`config.mk`:
```
export PLATFORM = asap7
export DESIGN_NAME = cbd_collector
export DESIGN_NICKNAME = d
export VERILOG_FILES = /design/src/rtl/cbd_collector.sv
export SDC_FILE = /design/constraint.sdc
export NUM_CORES = 1
export LEC_CHECK = 0
export BUFFER_PORTS_ARGS = -buffer_cell BUFx2_ASAP7_75t_R
export CAP_MARGIN = 20
export CORE_MARGIN = 1
export CORE_UTILIZATION = 60
export CORNER = BC
export DETAILED_ROUTE_END_ITERATION = 12
export GPL_TIMING_DRIVEN = 0
export PLACE_DENSITY = 0.8
export SLEW_MARGIN = 10
export SYNTH_ARGS = -nofsm -noshare
export SYNTH_HDL_FRONTEND = slang
export SYNTH_SLANG_ARGS = --single-unit
```
`constraint.sdc`:
```
# times in ps, capacitances in fF
create_clock -name clk -period 1160 [get_ports clk]
set_clock_uncertainty 20 [all_clocks]
set_input_delay 232 -clock clk [delete_from_list [all_inputs] [get_ports clk]]
set_output_delay 232 -clock clk [all_outputs]
set_load 5 [all_outputs]
```
`src/rtl/cbd_collector.sv`:
```
// cbd_collector: compacts accepted CBD lane samples into a FIFO and
// streams N_COEFFS coefficients; optional macro CBD_COLLECT_MODQ_EN.
module cbd_collector #(
   parameter int LANES      = 4,
   parameter int CAND_BITS  = 4,
   parameter int N_COEFFS   = 256,
   parameter int FIFO_DEPTH = 16,
`ifdef CBD_COLLECT_MODQ_EN
   localparam int COEF_W    = 12,
`else
   localparam int COEF_W    = CAND_BITS,
`endif
   localparam int IDX_W     = $clog2(N_COEFFS)
) (
   input  logic                       clk,
   input  logic                       reset,
   input  logic                       start,
   input  logic                       in_valid,
   input  logic [LANES*CAND_BITS-1:0] in_vals,
   input  logic [LANES-1:0]           in_accept,
   output logic                       in_ready,
   output logic [COEF_W-1:0]          coef_out,
   output logic [IDX_W-1:0]           coef_index,
   output logic                       coef_valid,
   input  logic                       coef_ready,
   output logic                       busy,
   output logic                       poly_done,
   output logic                       overflow
);

   localparam int CNT_W = $clog2(N_COEFFS + 1);
   localparam int PTR_W = $clog2(FIFO_DEPTH);
   localparam int OCC_W = $clog2(FIFO_DEPTH + 1);
   localparam int LN_W  = $clog2(LANES + 1);

   localparam logic [1:0] S_IDLE  = 2'd0;
   localparam logic [1:0] S_FILL  = 2'd1;
   localparam logic [1:0] S_DRAIN = 2'd2;

   logic [1:0]        state;
   logic [COEF_W-1:0] mem [FIFO_DEPTH];
   logic [PTR_W-1:0]  wptr;
   logic [PTR_W-1:0]  rptr;
   logic [OCC_W-1:0]  occ;
   logic [CNT_W-1:0]  wcount;
   logic [CNT_W-1:0]  rcount;
   logic [CNT_W-1:0]  room;
   logic [LN_W-1:0]   pos [LANES];
   logic [LN_W-1:0]   n_acc;
   logic [LN_W-1:0]   n_wr;
   logic [LN_W-1:0]   wr_n;
   logic              beat;
   logic              pop;
   logic              last_pop;

   function automatic logic [COEF_W-1:0] conv(input logic [CAND_BITS-1:0] s);
`ifdef CBD_COLLECT_MODQ_EN
      logic signed [12:0] v;
      v = 13'($signed(s));
      if (v < 0)
         v = v + 13'sd3329;
      return v[11:0];
`else
      return s;
`endif
   endfunction

   // slot offset of each accepted lane and the number written this beat
   always_comb begin
      n_acc = '0;
      for (int i = 0; i < LANES; i++) begin
         pos[i] = n_acc;
         n_acc  = n_acc + LN_W'(in_accept[i]);
      end
      room = CNT_W'(N_COEFFS) - wcount;
      n_wr = (CNT_W'(n_acc) > room) ? LN_W'(room) : n_acc;
   end

   assign busy       = (state != S_IDLE);
   assign in_ready   = (state == S_FILL) &&
                       ((OCC_W'(FIFO_DEPTH) - occ) >= OCC_W'(LANES));
   assign coef_valid = (occ != '0) && busy;
   assign beat       = in_valid && in_ready;
   assign pop        = coef_valid && coef_ready;
   assign wr_n       = beat ? n_wr : '0;
   assign last_pop   = pop && (rcount == CNT_W'(N_COEFFS - 1));
   assign coef_out   = coef_valid ? mem[rptr] : '0;
   assign coef_index = rcount[IDX_W-1:0];

   // compacted write of accepted lanes into free FIFO slots
   always_ff @(posedge clk) begin
      for (int i = 0; i < LANES; i++) begin
         if (beat && in_accept[i] && (pos[i] < n_wr))
            mem[PTR_W'(wptr + PTR_W'(pos[i]))] <=
               conv(in_vals[i*CAND_BITS +: CAND_BITS]);
      end
   end

   // control FSM, pointers, counts and status flags
   always_ff @(posedge clk) begin
      if (reset) begin
         state     <= S_IDLE;
         wptr      <= '0;
         rptr      <= '0;
         occ       <= '0;
         wcount    <= '0;
         rcount    <= '0;
         overflow  <= 1'b0;
         poly_done <= 1'b0;
      end else begin
         poly_done <= 1'b0;
         case (state)
            S_IDLE: begin
               if (start) begin
                  state    <= S_FILL;
                  wptr     <= '0;
                  rptr     <= '0;
                  occ      <= '0;
                  wcount   <= '0;
                  rcount   <= '0;
                  overflow <= 1'b0;
               end
            end
            S_FILL: begin
               if (wcount + CNT_W'(wr_n) == CNT_W'(N_COEFFS))
                  state <= S_DRAIN;
            end
            S_DRAIN: begin
               if (last_pop) begin
                  state     <= S_IDLE;
                  poly_done <= 1'b1;
               end
            end
            default: state <= S_IDLE;
         endcase
         if (state != S_IDLE) begin
            if (in_valid && !in_ready)
               overflow <= 1'b1;
            wptr   <= wptr + PTR_W'(wr_n);
            wcount <= wcount + CNT_W'(wr_n);
            occ    <= occ + OCC_W'(wr_n) - OCC_W'(pop);
            if (pop) begin
               rptr   <= rptr + 1'b1;
               rcount <= rcount + 1'b1;
            end
         end
      end
   end

endmodule

```
`asap7_excerpts/config.mk`:
```
# From asap7/config.mk (excerpt)
# The design's config.mk overrides what is set with ?=.
export DONT_USE_CELLS          = *x1p*_ASAP7* *xp*_ASAP7*
export DONT_USE_CELLS          += SDF* ICG*
export IO_PLACER_H             ?= M4
export IO_PLACER_V             ?= M5
export MIN_ROUTING_LAYER       ?= M2
export MIN_CLK_ROUTING_LAYER   ?= M4
export MAX_ROUTING_LAYER       ?= M7
```
`asap7_excerpts/tech.lef`:
```
# From asap7/lef/asap7_tech_1x_201209.lef (excerpt)
LAYER M1
  TYPE ROUTING ;
  DIRECTION VERTICAL ;
  PITCH 0.036 ;
  WIDTH 0.018 ;
END M1
LAYER M2
  TYPE ROUTING ;
  DIRECTION HORIZONTAL ;
  WIDTH 0.018 ;
  PITCH 0.045 0.036 ;
END M2
LAYER M3
  TYPE ROUTING ;
  DIRECTION VERTICAL ;
  PITCH 0.036 ;
  WIDTH 0.018 ;
END M3
LAYER M4
  TYPE ROUTING ;
  DIRECTION HORIZONTAL ;
  PITCH 0.048 ;
  WIDTH 0.024 ;
END M4
LAYER M5
  TYPE ROUTING ;
  DIRECTION VERTICAL ;
  PITCH 0.048 ;
  WIDTH 0.024 ;
END M5
LAYER M6
  TYPE ROUTING ;
  DIRECTION HORIZONTAL ;
  PITCH 0.064 ;
  WIDTH 0.032 ;
END M6
LAYER M7
  TYPE ROUTING ;
  DIRECTION VERTICAL ;
  PITCH 0.064 ;
  WIDTH 0.032 ;
  TYPE ROUTING ;
  DIRECTION VERTICAL ;
END M7
# From asap7/lef/asap7sc7p5t_28_R_1x_220121a.lef (excerpt)
SITE asap7sc7p5t
  CLASS CORE ;
  SIZE 0.054 BY 0.270 ;
END asap7sc7p5t
```
`asap7_excerpts/setRC.tcl`:
```
# From asap7/setRC.tcl (excerpt)
# Resistance in kohm and capacitance in fF, per um of wire. Final timing uses extracted values instead.
set_layer_rc -layer M2 -resistance 4.62311E-02 -capacitance 1.84542E-01
set_layer_rc -layer M3 -resistance 3.63251E-02 -capacitance 1.53955E-01
set_layer_rc -layer M4 -resistance 2.03083E-02 -capacitance 1.89434E-01
set_layer_rc -layer M5 -resistance 1.93005E-02 -capacitance 1.71593E-01
set_layer_rc -layer M6 -resistance 1.18619E-02 -capacitance 1.76146E-01
set_layer_rc -layer M7 -resistance 1.25311E-02 -capacitance 1.47030E-01
set_wire_rc -signal -resistance 3.23151E-02 -capacitance 1.73323E-01
set_wire_rc -clock -resistance 5.13971E-02 -capacitance 1.44549E-01
```
`asap7_excerpts/cells.lib`:
```
/* Excerpt of the cell library that the flow read, with its values unchanged. It holds, for a
   selection of cell families, the type with the most instances after synthesis of run 1. It also
   covers part of the worst setup path after synthesis of run 1. Some of that path's arcs have their
   delay table, in full. Of an arc's conditions, only those that set its delay on the path are kept.
   All files have the units and conditions of the first. Everything else is left out. */
/* asap7/lib/NLDM/asap7sc7p5t_AO_RVT_FF_nldm_211120.lib.gz */
library (asap7sc7p5t_AO_RVT_FF_nldm_211120) {
  delay_model : table_lookup;
  capacitive_load_unit (1,ff);
  leakage_power_unit : "1pW";
  time_unit : "1ps";
  voltage_unit : "1V";
  input_threshold_pct_fall : 50;
  input_threshold_pct_rise : 50;
  nom_temperature : 0;
  nom_voltage : 0.77;
  output_threshold_pct_fall : 50;
  output_threshold_pct_rise : 50;
  slew_lower_threshold_pct_fall : 10;
  slew_lower_threshold_pct_rise : 10;
  slew_upper_threshold_pct_fall : 90;
  slew_upper_threshold_pct_rise : 90;
  operating_conditions (PVT_0P77V_0C) {
    process : 1;
    temperature : 0;
    voltage : 0.77;
  }
  cell (AO21x1_ASAP7_75t_R) {
    area : 0.08748;
    leakage_power () {
      value : 82.0151;
    }
    pin (Y) {
      direction : output;
      function : "(A1 * A2) + (B)";
    }
    pin (A1) {
      direction : input;
      capacitance : 0.620008;
    }
    pin (A2) {
      direction : input;
      capacitance : 0.634173;
    }
    pin (B) {
      direction : input;
      capacitance : 0.634463;
    }
  }
}
/* asap7/lib/NLDM/asap7sc7p5t_INVBUF_RVT_FF_nldm_220122.lib.gz */
library (asap7sc7p5t_INVBUF_RVT_FF_nldm_211120) {
  cell (BUFx2_ASAP7_75t_R) {
    area : 0.0729;
    leakage_power () {
      value : 86.9786;
    }
    pin (Y) {
      direction : output;
      function : "A";
    }
    pin (A) {
      direction : input;
      capacitance : 0.577042;
    }
  }
}
/* asap7/lib/NLDM/asap7sc7p5t_OA_RVT_FF_nldm_211120.lib.gz */
library (asap7sc7p5t_OA_RVT_FF_nldm_211120) {
  lu_table_template (delay_template_7x7_x1) {
    variable_1 : input_net_transition;
    variable_2 : total_output_net_capacitance;
  }
  cell (OA211x2_ASAP7_75t_R) {
    area : 0.11664;
    pin (Y) {
      direction : output;
      function : "(A1 * B * C) + (A2 * B * C)";
      timing () {
        related_pin : "A1";
        timing_sense : positive_unate;
        timing_type : combinational;
        cell_fall (delay_template_7x7_x1) {
          index_1 ("5, 10, 20, 40, 80, 160, 320");
          index_2 ("1.44, 2.88, 5.76, 11.52, 23.04, 46.08, 92.16");
          values ( \
            "22.3442, 25.1284, 29.6738, 37.3822, 51.3795, 78.402, 132.084", \
            "23.382, 26.1797, 30.7215, 38.4405, 52.4282, 79.4527, 133.122", \
            "25.5373, 28.3181, 32.8476, 40.5566, 54.5544, 81.5686, 135.231", \
            "29.6306, 32.4652, 37.0322, 44.7566, 58.7274, 85.7134, 139.375", \
            "35.9326, 38.8888, 43.6299, 51.5342, 65.6721, 92.6947, 146.304", \
            "45.5305, 48.688, 53.6975, 61.8847, 76.2066, 103.418, 157.27", \
            "60.4809, 63.9684, 69.401, 77.8479, 92.7163, 119.754, 173.453" \
          );
        }
      }
    }
    pin (A1) {
      direction : input;
      capacitance : 0.541166;
    }
    pin (A2) {
      direction : input;
      capacitance : 0.570419;
    }
    pin (B) {
      direction : input;
      capacitance : 0.437017;
    }
    pin (C) {
      direction : input;
      capacitance : 0.447261;
    }
  }
  cell (OA21x2_ASAP7_75t_R) {
    area : 0.10206;
    leakage_power () {
      value : 118.393;
    }
    pin (Y) {
      direction : output;
      function : "(A1 * B) + (A2 * B)";
    }
    pin (A1) {
      direction : input;
      capacitance : 0.618357;
    }
    pin (A2) {
      direction : input;
      capacitance : 0.64849;
    }
    pin (B) {
      direction : input;
      capacitance : 0.636321;
    }
  }
}
/* asap7/lib/NLDM/asap7sc7p5t_SIMPLE_RVT_FF_nldm_211120.lib.gz */
library (asap7sc7p5t_SIMPLE_RVT_FF_nldm_250407) {
  lu_table_template (delay_template_7x7) {
    variable_1 : input_net_transition;
    variable_2 : total_output_net_capacitance;
  }
  cell (NAND2x1_ASAP7_75t_R) {
    area : 0.08748;
    cell_leakage_power : 73.0228;
    leakage_power () {
      value : 73.0228;
    }
    pin (Y) {
      direction : output;
      function : "(!A) + (!B)";
    }
    pin (A) {
      direction : input;
      capacitance : 1.07898;
    }
    pin (B) {
      direction : input;
      capacitance : 1.08055;
    }
  }
  cell (XNOR2x1_ASAP7_75t_R) {
    area : 0.17496;
    pin (Y) {
      direction : output;
      function : "(A * B) + (!A * !B)";
      timing () {
        related_pin : "A";
        timing_sense : positive_unate;
        timing_type : combinational;
        when : "B";
        cell_fall (delay_template_7x7) {
          index_1 ("5, 10, 20, 40, 80, 160, 320");
          index_2 ("0.72, 1.44, 2.88, 5.76, 11.52, 23.04, 46.08");
          values ( \
            "13.1358, 14.6932, 17.6057, 23.2657, 34.5973, 57.3855, 103.153", \
            "14.6472, 16.2286, 19.1849, 24.8991, 36.2777, 59.0627, 104.8", \
            "17.2066, 18.868, 21.9076, 27.699, 39.0877, 61.912, 107.66", \
            "21.1143, 22.8167, 25.9073, 31.7179, 43.1767, 66.0301, 111.758", \
            "26.4482, 28.2472, 31.4364, 37.3874, 48.8697, 71.6387, 117.391", \
            "33.6623, 35.6837, 39.1145, 45.1784, 56.6723, 79.5041, 125.073", \
            "43.6505, 45.9236, 49.7268, 56.0381, 67.6362, 90.4178, 136.161" \
          );
        }
      }
    }
    pin (A) {
      direction : input;
      capacitance : 1.68122;
    }
    pin (B) {
      direction : input;
      capacitance : 1.69924;
    }
  }
}
/* asap7/lib/NLDM/asap7sc7p5t_SEQ_RVT_FF_nldm_220123.lib */
library (asap7sc7p5t_SEQ_RVT_FF_nldm_220123) {
  cell (DFFHQNx1_ASAP7_75t_R) {
    area : 0.2916;
    leakage_power () {
      value : 150.698;
    }
    pin (QN) {
      direction : output;
      function : "IQN";
    }
    pin (CLK) {
      direction : input;
      capacitance : 0.52201;
    }
    pin (D) {
      direction : input;
      capacitance : 0.62135;
    }
    ff (IQN,IQNN) {
      clocked_on : "CLK";
      next_state : "!D";
    }
  }
}
```
Cells and area after synthesis of run 1, for the excerpt's cell types
Cells by type: NAND2x1 (count 156, total area 13.647 sq um); OA21x2 (count 123, total area 12.553 sq um); AO21x1 (count 110, total area 9.623 sq um); DFFHQNx1 (count 99, total area 28.868 sq um); BUFx2 (count 89, total area 6.488 sq um); OA211x2 (count 87, total area 10.148 sq um); XNOR2x1 (count 1, total area 0.175 sq um); other types (36) (count 600, total area 62.621 sq um); all cells (count 1265, total area 144.123 sq um).

Cell delays on the worst setup path before layout of run 1
OpenSTA, ideal clock, no wires.

Kind: input to register. Input arrival: 232.0 ps.

Arc by arc: FAx1 (timing arc B -> CON, edge in and out fall -> rise, input transition 0.0 ps, fanout 7, load 6.82 fF, arc delay 44.9 ps); FAx1 (timing arc CON -> SN, edge in and out rise -> fall, input transition 92.4 ps, fanout 1, load 1.33 fF, arc delay 22.5 ps); BUFx6f (timing arc A -> Y, edge in and out fall -> fall, input transition 32.1 ps, fanout 8, load 6.78 fF, arc delay 21.3 ps); XNOR2x1 (timing arc A -> Y, edge in and out fall -> fall, input transition 10.0 ps, fanout 8, load 5.58 fF, arc delay 24.6 ps); OA211x2 (timing arc A2 -> Y, edge in and out fall -> fall, input transition 29.7 ps, fanout 2, load 1.74 fF, arc delay 29.9 ps); OA211x2 (timing arc A1 -> Y, edge in and out fall -> fall, input transition 12.0 ps, fanout 3, load 2.17 fF, arc delay 25.2 ps); AND5x2 (timing arc D -> Y, edge in and out fall -> fall, input transition 13.1 ps, fanout 4, load 3.75 fF, arc delay 25.8 ps); AO21x1 (timing arc B -> Y, edge in and out fall -> fall, input transition 13.9 ps, fanout 1, load 0.58 fF, arc delay 16.5 ps); BUFx2 (timing arc A -> Y, edge in and out fall -> fall, input transition 6.8 ps, fanout 7, load 6.81 fF, arc delay 21.3 ps); NAND2x1 (timing arc B -> Y, edge in and out fall -> rise, input transition 19.8 ps, fanout 4, load 5.08 fF, arc delay 23.1 ps); INVx1 (timing arc A -> Y, edge in and out rise -> fall, input transition 36.6 ps, fanout 1, load 2.24 fF, arc delay 15.6 ps); FAx1 (timing arc B -> CON, edge in and out fall -> rise, input transition 19.2 ps, fanout 1, load 0.58 fF, arc delay 18.3 ps); BUFx2 (timing arc A -> Y, edge in and out rise -> rise, input transition 24.5 ps, fanout 7, load 5.20 fF, arc delay 23.6 ps); OR3x1 (timing arc B -> Y, edge in and out rise -> rise, input transition 18.7 ps, fanout 1, load 0.68 fF, arc delay 13.7 ps); INVx1 (timing arc A -> Y, edge in and out rise -> fall, input transition 7.1 ps, fanout 1, load 0.63 fF, arc delay 5.0 ps); AO21x1 (timing arc B -> Y, edge in and out fall -> fall, input transition 5.4 ps, fanout 1, load 0.90 fF, arc delay 15.6 ps); AO211x2 (timing arc B -> Y, edge in and out fall -> fall, input transition 8.6 ps, fanout 2, load 1.08 fF, arc delay 17.1 ps); OA211x2 (timing arc B -> Y, edge in and out fall -> fall, input transition 6.8 ps, fanout 1, load 0.62 fF, arc delay 24.5 ps); AND4x1 (timing arc D -> Y, edge in and out fall -> fall, input transition 9.2 ps, fanout 1, load 1.38 fF, arc delay 15.2 ps); OAI21x1 (timing arc B -> Y, edge in and out fall -> rise, input transition 9.4 ps, fanout 2, load 1.85 fF, arc delay 7.5 ps); OA21x2 (timing arc A1 -> Y, edge in and out rise -> rise, input transition 17.5 ps, fanout 1, load 0.62 fF, arc delay 17.9 ps).

Arrival: 661.1 ps. Data required time: 1125.0 ps. Slack: 463.8 ps.

==> results of run 1 <==
## worst max-delay path by stage
| stage | slack (ps) | cells after the start | endpoint | start |
|---|---|---|---|---|
| 4_1_cts | 463 | 21 | state[0] | in_accept[1] |
| 3_3_place_gp | 405 | 21 | state[0] | in_accept[1] |
| 5_1_grt | 446 | 21 | state[0] | in_accept[1] |
| 3_5_place_dp | 404 | 21 | state[0] | in_accept[1] |
| 2_1_floorplan | 464 | 20 | state[0] | in_accept[1] |
| 6_report | 458 | 21 | state[0] | in_accept[1] |
## layout make-up
cell class / count / area, um^2 / share of cell area (%)
multi-input cells: 974 / 103 / 67.5
inverters: 86 / 3.76 / 2.46
repair buffers: 39 / 2.84 / 1.86
flip-flops and latches: 99 / 28.9 / 18.9
well taps: 114 / 3.32 / 2.18
clock inverters: 6 / 1.04 / 0.678
plain buffers: 106 / 8.44 / 5.53
clock buffers: 10 / 1.36 / 0.888
## registers in the layout, summed over array words and instances (netlist names)
| signal | flops |
|---|---|
| wcount | 9 |
| state | 2 |
| mem | 64 |
| poly_done | 1 |
| rcount | 9 |
| wptr | 4 |
| rptr | 4 |
| overflow | 1 |
| occ | 5 |
## layer usage
metal	wire (um)	up-vias	global-route usage (%)
M2	1340	6552	35.9
M1	-	4620	-
M5	109	0	3.01
M7	0	-	0
M3	1780	1148	28.7
M4	563	139	3.53
M6	0	0	0
## kinds of logic after synthesis
family	share of synthesized area, %
AND/OR/NAND/NOR	31.0
AO/OA/AOI/OAI	36.9
buffers and inverters	8.47
flip-flops	20.0
XOR/XNOR	2.12
adder cells (fa/ha/maj)	1.46
## worst max-delay path, stage by stage
cell and delay (ps):
BUFx2_ASAP7_75t_R 20, FAx1_ASAP7_75t_R 81, BUFx6f_ASAP7_75t_R 22, XNOR2x1_ASAP7_75t_R 27
OA211x2_ASAP7_75t_R 33, OA211x2_ASAP7_75t_R 26, AND5x2_ASAP7_75t_R 27, AO21x1_ASAP7_75t_R 17
BUFx2_ASAP7_75t_R 22, NAND2x1_ASAP7_75t_R 28, INVx1_ASAP7_75t_R 17, FAx1_ASAP7_75t_R 19
BUFx2_ASAP7_75t_R 24, OR3x1_ASAP7_75t_R 14, INVx1_ASAP7_75t_R 5, AO21x1_ASAP7_75t_R 16
AO211x2_ASAP7_75t_R 18, OA211x2_ASAP7_75t_R 26, AND4x1_ASAP7_75t_R 17, OAI21x1_ASAP7_75t_R 9
OA21x2_ASAP7_75t_R 19
## Yosys cell counts, types with 3 or more instances
library cell / count
AND2x2_ASAP7_75t_R: 64
AND3x1_ASAP7_75t_R: 58
AND4x1_ASAP7_75t_R: 30
AND5x1_ASAP7_75t_R: 6
AO211x2_ASAP7_75t_R: 13
AO21x1_ASAP7_75t_R: 110
AO221x1_ASAP7_75t_R: 16
AO31x2_ASAP7_75t_R: 11
AO32x1_ASAP7_75t_R: 10
AOI211x1_ASAP7_75t_R: 17
AOI21x1_ASAP7_75t_R: 32
AOI22x1_ASAP7_75t_R: 13
BUFx2_ASAP7_75t_R: 89
BUFx3_ASAP7_75t_R: 6
BUFx5_ASAP7_75t_R: 4
BUFx6f_ASAP7_75t_R: 5
DFFHQNx1_ASAP7_75t_R: 99
FAx1_ASAP7_75t_R: 9
INVx1_ASAP7_75t_R: 86
NAND2x1_ASAP7_75t_R: 156
NAND3x1_ASAP7_75t_R: 3
NOR2x1_ASAP7_75t_R: 37
NOR3x1_ASAP7_75t_R: 3
OA211x2_ASAP7_75t_R: 87
OA21x2_ASAP7_75t_R: 123
OA22x2_ASAP7_75t_R: 5
OA31x2_ASAP7_75t_R: 3
OAI21x1_ASAP7_75t_R: 11
OR2x2_ASAP7_75t_R: 40
OR3x1_ASAP7_75t_R: 68
OR4x1_ASAP7_75t_R: 12
OR5x1_ASAP7_75t_R: 10
XNOR2x2_ASAP7_75t_R: 12
XOR2x2_ASAP7_75t_R: 6
## through the flow
| step | setup slack, ps | utilization (%) | hold slack, ps |
|---|---|---|---|
| after floorplan | 464 | - | 14.2 |
| after global placement | 405 | 63.2 | 15.3 |
| after detailed placement | 404 | 63.2 | 15.4 |
| after CTS | 463 | 64.2 | 15.9 |
| after global routing | 446 | 64.2 | 18.1 |
| final | 458 | 64.2 | 16.1 |
## power by group through the flow
stage                     sequential (mW)  combinational [mW]  clock, mW
after floorplan                     0.164               0.102          0
after global placement              0.165               0.118          0
after detailed placement            0.165               0.118          0
after CTS                           0.160               0.119     0.0849
after global routing                0.160               0.124     0.0881
final                               0.160               0.120     0.0852
==> impl_summary.md, run 1 <==
Synth
The share of synthesized area occupied by flip-flops and latches is roughly 20%. The synthesized design spends more area on one cell type than any other, namely DFFHQNx1_ASAP7_75t_R. The number of flip-flops and latches in the synthesized netlist is 99.

The net count after synthesis is between 1,000 and 1,500. The average footprint of a synthesized cell is ~0.11 um^2. The most used flip-flop cell after synthesis is DFFHQNx1_ASAP7_75t_R. The share of flip-flops with an asynchronous set or reset is 0%. The count of different cell masters after synthesis is 43.

The cell area that synthesis handed to floorplanning was ~140 um^2. For this run, the number of Yosys warnings is 1. Synthesis produced a netlist whose cell count is between 1,000 and 1,500. By area the synthesized netlist is led by DFFHQNx1_ASAP7_75t_R 20%, NAND2x1_ASAP7_75t_R 9.5%, OA21x2_ASAP7_75t_R 8.7%. In this run the biggest area consumer among cell types represents approximately 20% of the synthesized area.

Critical path
The maximum fanout along the worst path is 8. The worst setup path is captured at a flop. The critical path arrival is between 700 and 800 ps.

The critical setup path kind is in2reg. Measured in cells, the most critical reg-to-reg path has a length of 18. The nature of the critical path startpoint is a primary input. The beginning of the worst register-to-register path is wcount[2]. The endpoint identified for the worst register-to-register timing path is state[0]. Setup slack on the worst reg-to-reg path comes out at approximately 700 ps. The endpoint required time on the critical path is 1184 ps.

Hold path
The endpoint with the worst hold slack is mem[15][2]. The type of the tightest min-delay check is reg2reg. The startpoint identified for the worst hold timing path is mem[15][2].

The hold-critical path depth is 1.

Clock tree
Clock tree synthesis inserted a total of 9 buffers. The cell chosen for the clock root is BUFx4_ASAP7_75t_R. CTS saw 99 sinks. Clock-pin slew was measured on the worst setup and hold paths at 23 ps.

TritonCTS built the clock tree. The clock tree synthesis step divided the H-tree into 3 levels. Buffers inserted to repair hold after CTS numbered 0. Once the clock tree was built, the resizer swapped 0 gates to a different size. The clock reaches the later pin of the worst-skew pair after approximately 53 ps. In this run the post-CTS setup repair buffer count came out at 0. The number of buffers between clock root and the deepest sink is 2.

Global route
Entering global routing, the biggest net connects 19 pins. The all-layer global routing usage is about 15%. The leftover overflow at the end of global routing is 0. The global-route wire length before repair is around 5600 um. The via count of the first global-routing pass came to approximately 10,000.

Power
The combinational cell fraction of total power is between 30 and 40%. The static leakage power is 106 nW. The worst-case IR drop observed on VDD is between 1 and 1.5 mV. The internal portion of total power is approximately 0.24 mW. The total power per unit cell area is 2390 nW/um^2.

The share of total power consumed by net switching is between 30% and 40%. The switching component of the power is between 0.1 and 0.15 mW. The sequential cell fraction of total power is approximately 44%. The overall power of the completed layout is approximately 0.37 mW. The clock network burns between 20% and 30% of the power.

Timing
The max-slew headroom at the worst pin is 67.2%. The portion of the clock cycle consumed by the worst path in the final layout is 60.5%. Setup repair after global routing left no endpoint under its margin. The number of failing setup endpoints in the final timing report is 0. The number of max-slew violations in the final report is 0.

The setup TNS is 0 ps. The achievable clock frequency is around 1400 MHz. The routed design could run at a clock period as short as about 700 ps.

At the pin with the least slew margin, the transition time is 105 ps. The number of hold violations in the final report is 0.

Final layout
The repair_antennas step left the layout with diodes totalling 0. The most frequent standard cell in the layout excluding fill and tap cells is NAND2x1_ASAP7_75t_R. The number of nets in the layout is about 1,300. Of the cells placed in the final design, the portion with a size suffix greater than 1 is approximately two fifths. The library cells used most frequently in the layout, excluding fill and tap cells, are 156 x NAND2x1_ASAP7_75t_R, 128 x BUFx2_ASAP7_75t_R, 123 x OA21x2_ASAP7_75t_R. The total non-filler cell area in the finished layout is approximately 150 um^2.

Counting the fill cells in the layout gives ~1,300. The finished layout holds about 1,400 standard cells, fillers aside. The synthesis-to-finish area growth is 5.94%.

Die
The width of the die is between 15 and 20 um. The initialized floorplan defines 57 standard-cell rows. In this run the vertical extent of the chip is 17.5 um. The initial core utilization is about three fifths.

For this design the top-level I/O count stands at 42. The total core area is between 200 and 250 um^2. The die covers 306 um^2.

Detailed routing
The final route contains 12,459 vias. In the routed design, unresolved DRC markers number 0. The DRC violation total after the first TritonRoute iteration is between 300 and 400. The average wire per cell in the routed design is roughly 2.6 um. The post-detailed-route count of antenna-violating nets is 0. The first detailed-routing pass ran for 5 iterations.

Using the TritonRoute via totals, the vias-per-cell ratio works out to 8.69. For this block, the routed nets add up to 3790 um of wire.

Placed design
The congestion estimate from routability-driven global placement came to between 0.6 and 0.7. After legalization and detailed placement, the total HPWL measured between 3000 and 4000 um. The area of placed instances is around 150 um^2.

During placement, the flow inserted port buffers numbering 39. The cell total after placement is 1,418.

Status
The flow ran to the end, and the final reports show no timing, DRC or antenna violations.

Flow run
The max-capacitance violation count is 0.
No activity file was read; power rests on OpenSTA's default activity.
==> run 2, diff against run 1 <==
--- a/config.mk
+++ b/config.mk
@@ -5,14 +5,15 @@
 export SDC_FILE = /design/constraint.sdc
 export NUM_CORES = 1
 export LEC_CHECK = 0
+export ABC_AREA = 1
 export BUFFER_PORTS_ARGS = -buffer_cell BUFx2_ASAP7_75t_R
 export CAP_MARGIN = 20
 export CORE_MARGIN = 1
-export CORE_UTILIZATION = 60
+export CORE_UTILIZATION = 57
 export CORNER = BC
 export DETAILED_ROUTE_END_ITERATION = 12
 export GPL_TIMING_DRIVEN = 0
-export PLACE_DENSITY = 0.8
+export PLACE_DENSITY = 0.79
 export SLEW_MARGIN = 10
 export SYNTH_ARGS = -nofsm -noshare
 export SYNTH_HDL_FRONTEND = slang
==> constraint.sdc (replaced) <==
# times in ps, capacitances in fF
create_clock -name clk -period 599 [get_ports clk]
set_clock_uncertainty 20 [all_clocks]
set_input_delay 119.8 -clock clk [delete_from_list [all_inputs] [get_ports clk]]
set_output_delay 119.8 -clock clk [all_outputs]
set_load 5 [all_outputs]
==> impl_summary.md, run 2 <==
Status
The flow ran to the end, and the final reports show no timing, DRC or antenna violations.

Hold path
The path class of the tightest hold or removal check is reg2reg. The hold-critical path depth is 2. The path with the worst hold slack has its endpoint at mem[0][3].

The startpoint of the tightest hold check path is mem[0][3].

Final layout
The library cells used most frequently in the layout, excluding fill and tap cells, are 184 x INVx1_ASAP7_75t_R, 134 x NAND2x1_ASAP7_75t_R, 128 x AO21x1_ASAP7_75t_R. The layout cell share with drive strength beyond 1 is between 20% and 30%. The register with the most flip-flops in the layout has 64 of them. The number of nets in the layout is around 1,400.

The final cell utilization of the core is between 60 and 70%. The most frequent standard cell in the layout excluding fill and tap cells is INVx1_ASAP7_75t_R. Compared with the post-synthesis result, the final layout area differs by 5.33%. The number of antenna cells inserted is 0.

Clock tree
The H-tree was split into 3 levels. Post-CTS timing repair inserted 0 buffers for setup. The CTS clock-pin slew for the worst setup and hold paths is roughly 25 ps. The number of clock buffers added by TritonCTS is 9. The clock drives 99 sinks. CTS placed an instance of BUFx4_ASAP7_75t_R at the clock tree root. At the later pin of the worst-skew pair, clock insertion delay measures 54 ps.

Buffers inserted to repair hold after CTS numbered 0. The post-cts resize count is 0. The clock tree from TritonCTS is built. The clock passes through at most 2 buffers.

Flow run
The max-capacitance violation count is 0.

Global route
The all-layer global routing usage is 13.0%. The first global-routing pass estimated 5260 um of wire. The via count of the first global-routing pass is just over 10,000. Entering global routing, the biggest net connects 20 pins. Summed over all layers, the global routing overflow is 0.

Timing
The max-slew headroom at the worst pin is 62.7%. After layout, the worst setup slack is about 53 ps. The number of max-slew violations in the final report is 0. The worst path uses approximately nine tenths of the clock period. Derived from the worst setup path, the maximum achievable clock frequency is approximately 1800 MHz. The number of failing setup endpoints in the final timing report is 0. The routed design could run at a clock period as short as 546 ps. The number of hold violations in the final report is 0.

For the pin with the worst max-slew slack, the measured transition is about 120 ps. Setup repair after global routing left no endpoint under its margin. In the final timing run, aggregate negative setup slack is 0 ps.

Synth
After synthesis the cells add up to 143 um^2. Of all flip-flops after synthesis, the portion carrying an async set or reset was 0%. Counting instances in the post-synthesis netlist gives the leading cell types as 184 x INVx1_ASAP7_75t_R, 134 x NAND2x1_ASAP7_75t_R, 128 x AO21x1_ASAP7_75t_R, 116 x NOR2x1_ASAP7_75t_R, 107 x AOI21x1_ASAP7_75t_R.

The share of the Yosys chip area taken by registers is between 20 and 25%. The number of flip-flops and latches in the synthesized netlist is 99. The most frequently used cell type in the post-synthesis netlist is INVx1_ASAP7_75t_R. After synthesis, the largest area contributor takes up between 20% and 30% of total cell area. DFFHQNx1_ASAP7_75t_R takes more of the synthesized area than any other cell. The number of instances in the synthesized netlist is about 1,300. After synthesis, the cell types taking the most area are DFFHQNx1_ASAP7_75t_R 20%, AOI21x1_ASAP7_75t_R 8.7%, NAND2x1_ASAP7_75t_R 8.2%. Synthesis instantiated 41 different standard cells from the library. The net count after synthesis is 1,339.

For this run, the number of Yosys warnings is 1. Among all flip-flop cells after synthesis, the most frequent one is DFFHQNx1_ASAP7_75t_R. The average footprint of a synthesized cell is 0.110 um^2.

Detailed routing
The DRC violation total after the first TritonRoute iteration is 219. The ratio of routed vias to standard cells is around 7.7. The detail route stage leaves a number of antenna-violating nets equal to 0.

The average wire per cell in the routed design is around 2.3 um. The via total after detailed routing is 11,288. The first-pass iteration count of the detailed router is 4. After detailed routing, the total wire length is about 3400 um. The number of remaining DRC errors is 0.

Power
IR analysis of the VDD net gives a maximum drop of about 3.4 mV. The static leakage power is about 100 nW. Power spread over the standard cell area amounts to approximately 4700 nW/um^2.

Critical path
The critical path endpoint category is a flop. The beginning of the worst register-to-register path is wcount[2]. The worst reg2reg path depth is 16. The setup check on the worst reg-to-reg path leaves a slack of 171 ps. The critical path arrival is between 500 and 600 ps. The endpoint required time on the critical path is approximately 620 ps. The nature of the critical path startpoint is a primary input. The source of the critical timing path is in_accept[1]. The maximum fanout along the worst path is 9.

In this run the critical register-to-register path is captured at mem[13][0]. The critical setup path kind is in2reg.

Die
The total core area is between 200 and 250 um^2. In this run the horizontal extent of the chip is roughly 18 um. The boundary pin count is 42. The die footprint is 319 um^2.

The die boundary height is 17.8 um. The floorplan has just under 60 rows. The initial core utilization is 57.8%.

Placed design
The placer's final routability congestion estimate is 0.612. The count of buffers added on input and output ports is 26. The post-detailed-placement half-perimeter wirelength is 2670 um.

The worst-case setup slack after placement is around 2.4 ps.
-- run 2: layout make-up --
class	count	area, um^2
Fill cell	1372	97.0
Inverter	191	8.49
Tap cell	116	3.38
Clock inverter	7	1.43
Clock buffer	9	0.919
Timing Repair Buffer	26	1.90
Sequential cell	99	28.9
Buffer	64	4.91
Multi-Input combinational cell	951	101
-- run 2: layer usage --
layer,up-vias,GRT usage (%),routed length (um)
M5,2,2.79,99
M6,0,0,0
M4,85,2.89,391
M3,730,27.7,1740
M1,4373,-,-
M2,6098,29.4,1160
M7,-,0,0
-- run 2: stage by stage --
| stage | hold WS, ps | power [mW] | std cells | area (um^2) |
|---|---|---|---|---|
| floorplan | 21.9 | 0.521 | 1305 | 143 |
| global placement | 22.7 | 0.551 | 1447 | 148 |
| detailed placement | 23.0 | 0.553 | 1447 | 148 |
| CTS | 23.9 | 0.701 | 1463 | 151 |
| global route | 25.5 | 0.720 | 1463 | 151 |
| finish | 23.7 | 0.702 | 1463 | 151 |
-- run 2: worst max-delay path by stage --
stage | cells after the start | end
6_report | 18 | mem[13][0]
5_1_grt | 18 | mem[13][0]
4_1_cts | 18 | mem[13][0]
3_5_place_dp | 18 | mem[13][0]
3_3_place_gp | 18 | mem[13][0]
2_1_floorplan | 17 | mem[13][0]
-- run 2: cells by family (layout without fill, tap and decap cells) --
logic type / Yosys count / count (layout) / synth area share [%]
adder cells (fa/ha/maj): 9 / 9 / 1.28
AO/OA/AOI/OAI: 438 / 438 / 34.2
AND/OR/NAND/NOR: 484 / 484 / 32.8
XOR/XNOR: 20 / 20 / 2.26
flip-flops: 99 / 99 / 20.2
buffers and inverters: 255 / 297 / 9.36
-- run 2: where the power goes --
part / total, mW / switching (mW) / internal, mW / leakage, nW
Sequential: 0.313 / 0.0148 / 0.298 / 15.1
Combinational: 0.231 / 0.136 / 0.0948 / 86.5
Clock: 0.158 / 0.109 / 0.0487 / 1.38
-- run 2: critical path: stages --
cell and delay [ps]:
BUFx2_ASAP7_75t_R 17, FAx1_ASAP7_75t_R 74, BUFx6f_ASAP7_75t_R 21, XNOR2x1_ASAP7_75t_R 27, NAND3x1_ASAP7_75t_R 16, AOI21x1_ASAP7_75t_R 16, NAND3x2_ASAP7_75t_R 24, NAND2x2_ASAP7_75t_R 13
NAND2x1_ASAP7_75t_R 20, NOR2x1_ASAP7_75t_R 16, AO21x1_ASAP7_75t_R 21, AOI21x1_ASAP7_75t_R 28, NAND2x1_ASAP7_75t_R 31, NOR2x2_ASAP7_75t_R 28, AOI211x1_ASAP7_75t_R 37, NAND2x2_ASAP7_75t_R 30
NAND2x1_ASAP7_75t_R 11, OAI21x1_ASAP7_75t_R 11
==> run 3, diff against run 2 <==
--- a/config.mk
+++ b/config.mk
@@ -13,7 +13,7 @@
 export CORNER = BC
 export DETAILED_ROUTE_END_ITERATION = 12
 export GPL_TIMING_DRIVEN = 0
-export PLACE_DENSITY = 0.79
+export PLACE_DENSITY = 0.84
 export SLEW_MARGIN = 10
 export SYNTH_ARGS = -nofsm -noshare
 export SYNTH_HDL_FRONTEND = slang
==> impl_summary.md, run 3 (synthesized netlist as in run 2, its figures left out) <==
Hold path
The startpoint of the tightest hold check path is mem[0][2]. The type of the tightest min-delay check is reg2reg. Counting instances, the worst hold path has a depth of 2. The endpoint with the worst hold slack is mem[0][2].

Timing
Summed over all failing endpoints, the final setup total negative slack is 0 ps. The number of max-slew violations in the final report is 0. The max-slew headroom at the worst pin is 63.9%. At the pin with the least slew margin, the transition time is 116 ps.

The achievable clock frequency is around 1800 MHz. The number of hold violations in the final report is 0. The number of failing setup endpoints in the final timing report is 0. Setup repair after global routing left no endpoint under its margin. The worst path in the final design needs a cycle of between 500 and 600 ps, including I/O delays and setup. The portion of the clock cycle consumed by the worst path in the final layout is about nine tenths.

Detailed routing
In the final routing, the length of wire on M2 measures 1130 um. The first-pass iteration count of the detailed router is 4. The ratio of routed vias to standard cells is 7.77.

The routed wire length is 3360 um. Dividing the detail-routed wire length by the instance count gives 2.30 um. The routed wire length on M4 is around 410 um. The routed layout has 11,363 vias. For this block, the initial DRC count from the detailed router was between 300 and 400. The post-detailed-route count of antenna-violating nets is 0. Summed over all nets, wire length on M3 after detailed routing comes to between 1500 and 2000 um. The number of remaining DRC errors is 0.

Critical path
The critical path's most frequent cell is NAND2x1_ASAP7_75t_R. For the worst setup path, the data arrival time is ~560 ps. The endpoint required time on the critical path is ~620 ps. The startpoint identified for the worst register-to-register timing path is wcount[0].

The destination of the worst register-to-register timing path is mem[13][2]. The maximum fanout along the worst path is 9. The biggest cell delay along the critical path is approximately 74 ps. The critical path endpoint category is a flop. The nature of the critical path startpoint is a primary input. Setup slack on the worst reg-to-reg path comes out at between 150 and 200 ps.

The worst reg2reg path depth is 17. The critical setup path kind is in2reg. The slowest stage of the critical path is the FAx1_ASAP7_75t_R cell. Traced cell by cell, the critical path runs through BUFx2 -> FAx1 -> BUFx6f -> XNOR2x1 -> AOI21x1 -> OAI21x1 -> NAND3x2 -> NAND2x2 -> NAND2x1 -> NOR2x1 -> AO21x1 -> AOI21x1 -> NAND2x1 -> NOR2x2 -> AOI211x1 -> NAND2x2 -> NAND2x1 -> OAI21x1.

Final layout
The total non-filler cell area in the finished layout is 150 um^2. The area growth from synthesis to layout is 5.06%. The area of all sequential standard cells is between 20 and 30 um^2. Excluding fillers, the count of instances in the completed layout stands at 1,463. The number of flip-flops under the largest register name is 64. The most frequent standard cell in the layout excluding fill and tap cells is INVx1_ASAP7_75t_R. Leaving out fill and tap cells, the most frequent cells in the layout are 184 x INVx1_ASAP7_75t_R, 134 x NAND2x1_ASAP7_75t_R, 128 x AO21x1_ASAP7_75t_R.

The number of nets in the layout is about 1,400. The post-route netlist has ~23% of its cells at a drive strength greater than 1. The repair_antennas step left the layout with diodes totalling 0.

The filler cells instantiated in the layout total about 1,400. The final cell utilization of the core is between 60% and 70%. The area of combinational cells with multiple inputs is 101 um^2.

Clock tree
The clock latency on the worst-skew pair is 54 ps. The H-tree generated during clock tree synthesis spans 3 levels. The cell chosen for the clock root is BUFx4_ASAP7_75t_R. Buffers added to address setup during post-CTS repair amount to 0. The number of buffers inserted during clock tree synthesis is 9.

TritonCTS built the clock tree. The CTS clock-pin slew for the worst setup and hold paths is 25 ps. The tree built by TritonCTS fans out to between 90 and 100 sinks. Post-CTS repair changed the size of 0 cells.

No sink is reached through more buffers than the 2 on the longest clock path. The count of hold-fix buffers inserted at cts is 0.

Die
The width of the die is ~18 um. The initial core utilization is between 50% and 60%. The die boundary height is about 18 um.

The region available for standard cell placement spans around 250 um^2. The floorplan has 58 rows. The die footprint is 319 um^2. During I/O placement, the number of pins put on the boundary was 42.

Power
VDD sags by at most ~2.8 mV. In this run the power spent charging and discharging nets is 0.257 mW. The internal portion of total power is between 0.4 and 0.5 mW. The total power per unit cell area is around 4600 nW/um^2.

Net switching is 36.8% of the power. The static leakage power is 103 nW. The combinational cell fraction of total power is between 30% and 40%. Of the total power, registers draw around 45%. The clock network fraction of total power is around 22%.

Status
The run finished with clean final reports.

Global route
Entering global routing, the biggest net connects 20 pins. The via count of the first global-routing pass is between 10,000 and 15,000. For this run, the total global-route usage over all layers was measured as around an eighth. The first global-routing pass estimated ~5200 um of wire. After global routing the overflow that remains totals 0.

Placed design
The placer's final routability congestion estimate is around 0.6. Detailed placement ended at an HPWL of between 2000 and 3000 um. The area of placed instances is around 150 um^2. The number of input and output port buffers inserted is 26. The cell total after placement is about 1,400.

Flow run
Max-cap violations in this run came to 0.
==> run 3: cell count changes in the layout (fill, tap and decap cells not counted) <==
| cell | change |
|---|---|
| INVx8_ASAP7_75t_R | +2 |
| CKINVDCx6p67_ASAP7_75t_R | -1 |
| CKINVDCx8_ASAP7_75t_R | -1 |
==> run 3: final cells by class <==
cell class,count,share of cell area [%]
Buffer,64,3.27
Sequential cell,99,19.2
Clock buffer,9,0.611
Inverter,191,5.64
Multi-Input combinational cell,951,67.1
Tap cell,116,2.25
Clock inverter,7,0.698
Timing Repair Buffer,26,1.26
==> run 3: through the flow <==
| stage | hold WS (ps) | power, mW | worst slack (ps) |
|---|---|---|---|
| 3_5_place_dp | 23.1 | 0.551 | 1.54 |
| 6_report | 24.4 | 0.699 | 55.0 |
| 4_1_cts | 23.8 | 0.697 | 61.4 |
| 5_1_grt | 25.8 | 0.716 | 38.9 |
| 2_1_floorplan | 21.9 | 0.521 | 62.7 |
| 3_3_place_gp | 22.9 | 0.549 | 9.61 |
==> run 3: worst max path at each step <==
stage                       from         end  slack [ps]
floorplan           in_accept[1]  mem[13][0]          63
global placement    in_accept[1]   mem[0][3]          10
detailed placement  in_accept[1]   mem[0][3]           2
CTS                 in_accept[1]  mem[13][2]          61
global route        in_accept[1]  mem[13][1]          39
finish              in_accept[1]  mem[13][2]          55
==> run 3: power by group through the flow <==
| stage | Combinational [mW] | Sequential [mW] | Clock [mW] |
|---|---|---|---|
| 6_report | 0.229 | 0.313 | 0.157 |
| 5_1_grt | 0.239 | 0.315 | 0.163 |
| 4_1_cts | 0.228 | 0.313 | 0.157 |
| 3_5_place_dp | 0.227 | 0.324 | 0 |
| 3_3_place_gp | 0.226 | 0.323 | 0 |
| 2_1_floorplan | 0.200 | 0.321 | 0 |
==> run 3: critical path: cells and delay by family <==
family / cells / cell delay [ps]
adder cells (fa/ha/maj): 1 / 74
AO/OA/AOI/OAI: 6 / 124
buffers and inverters: 2 / 38
XOR/XNOR: 1 / 27
AND/OR/NAND/NOR: 8 / 172
==> run 3: routing by layer <==
layer	vias to the layer above	GRT usage [%]	share of wire [%]
M7	-	0.123	0.12
M6	2	0	0.089
M5	6	2.83	3.1
M4	104	2.50	12
M3	833	27.0	51
M2	6046	29.2	34
M1	4372	-	-
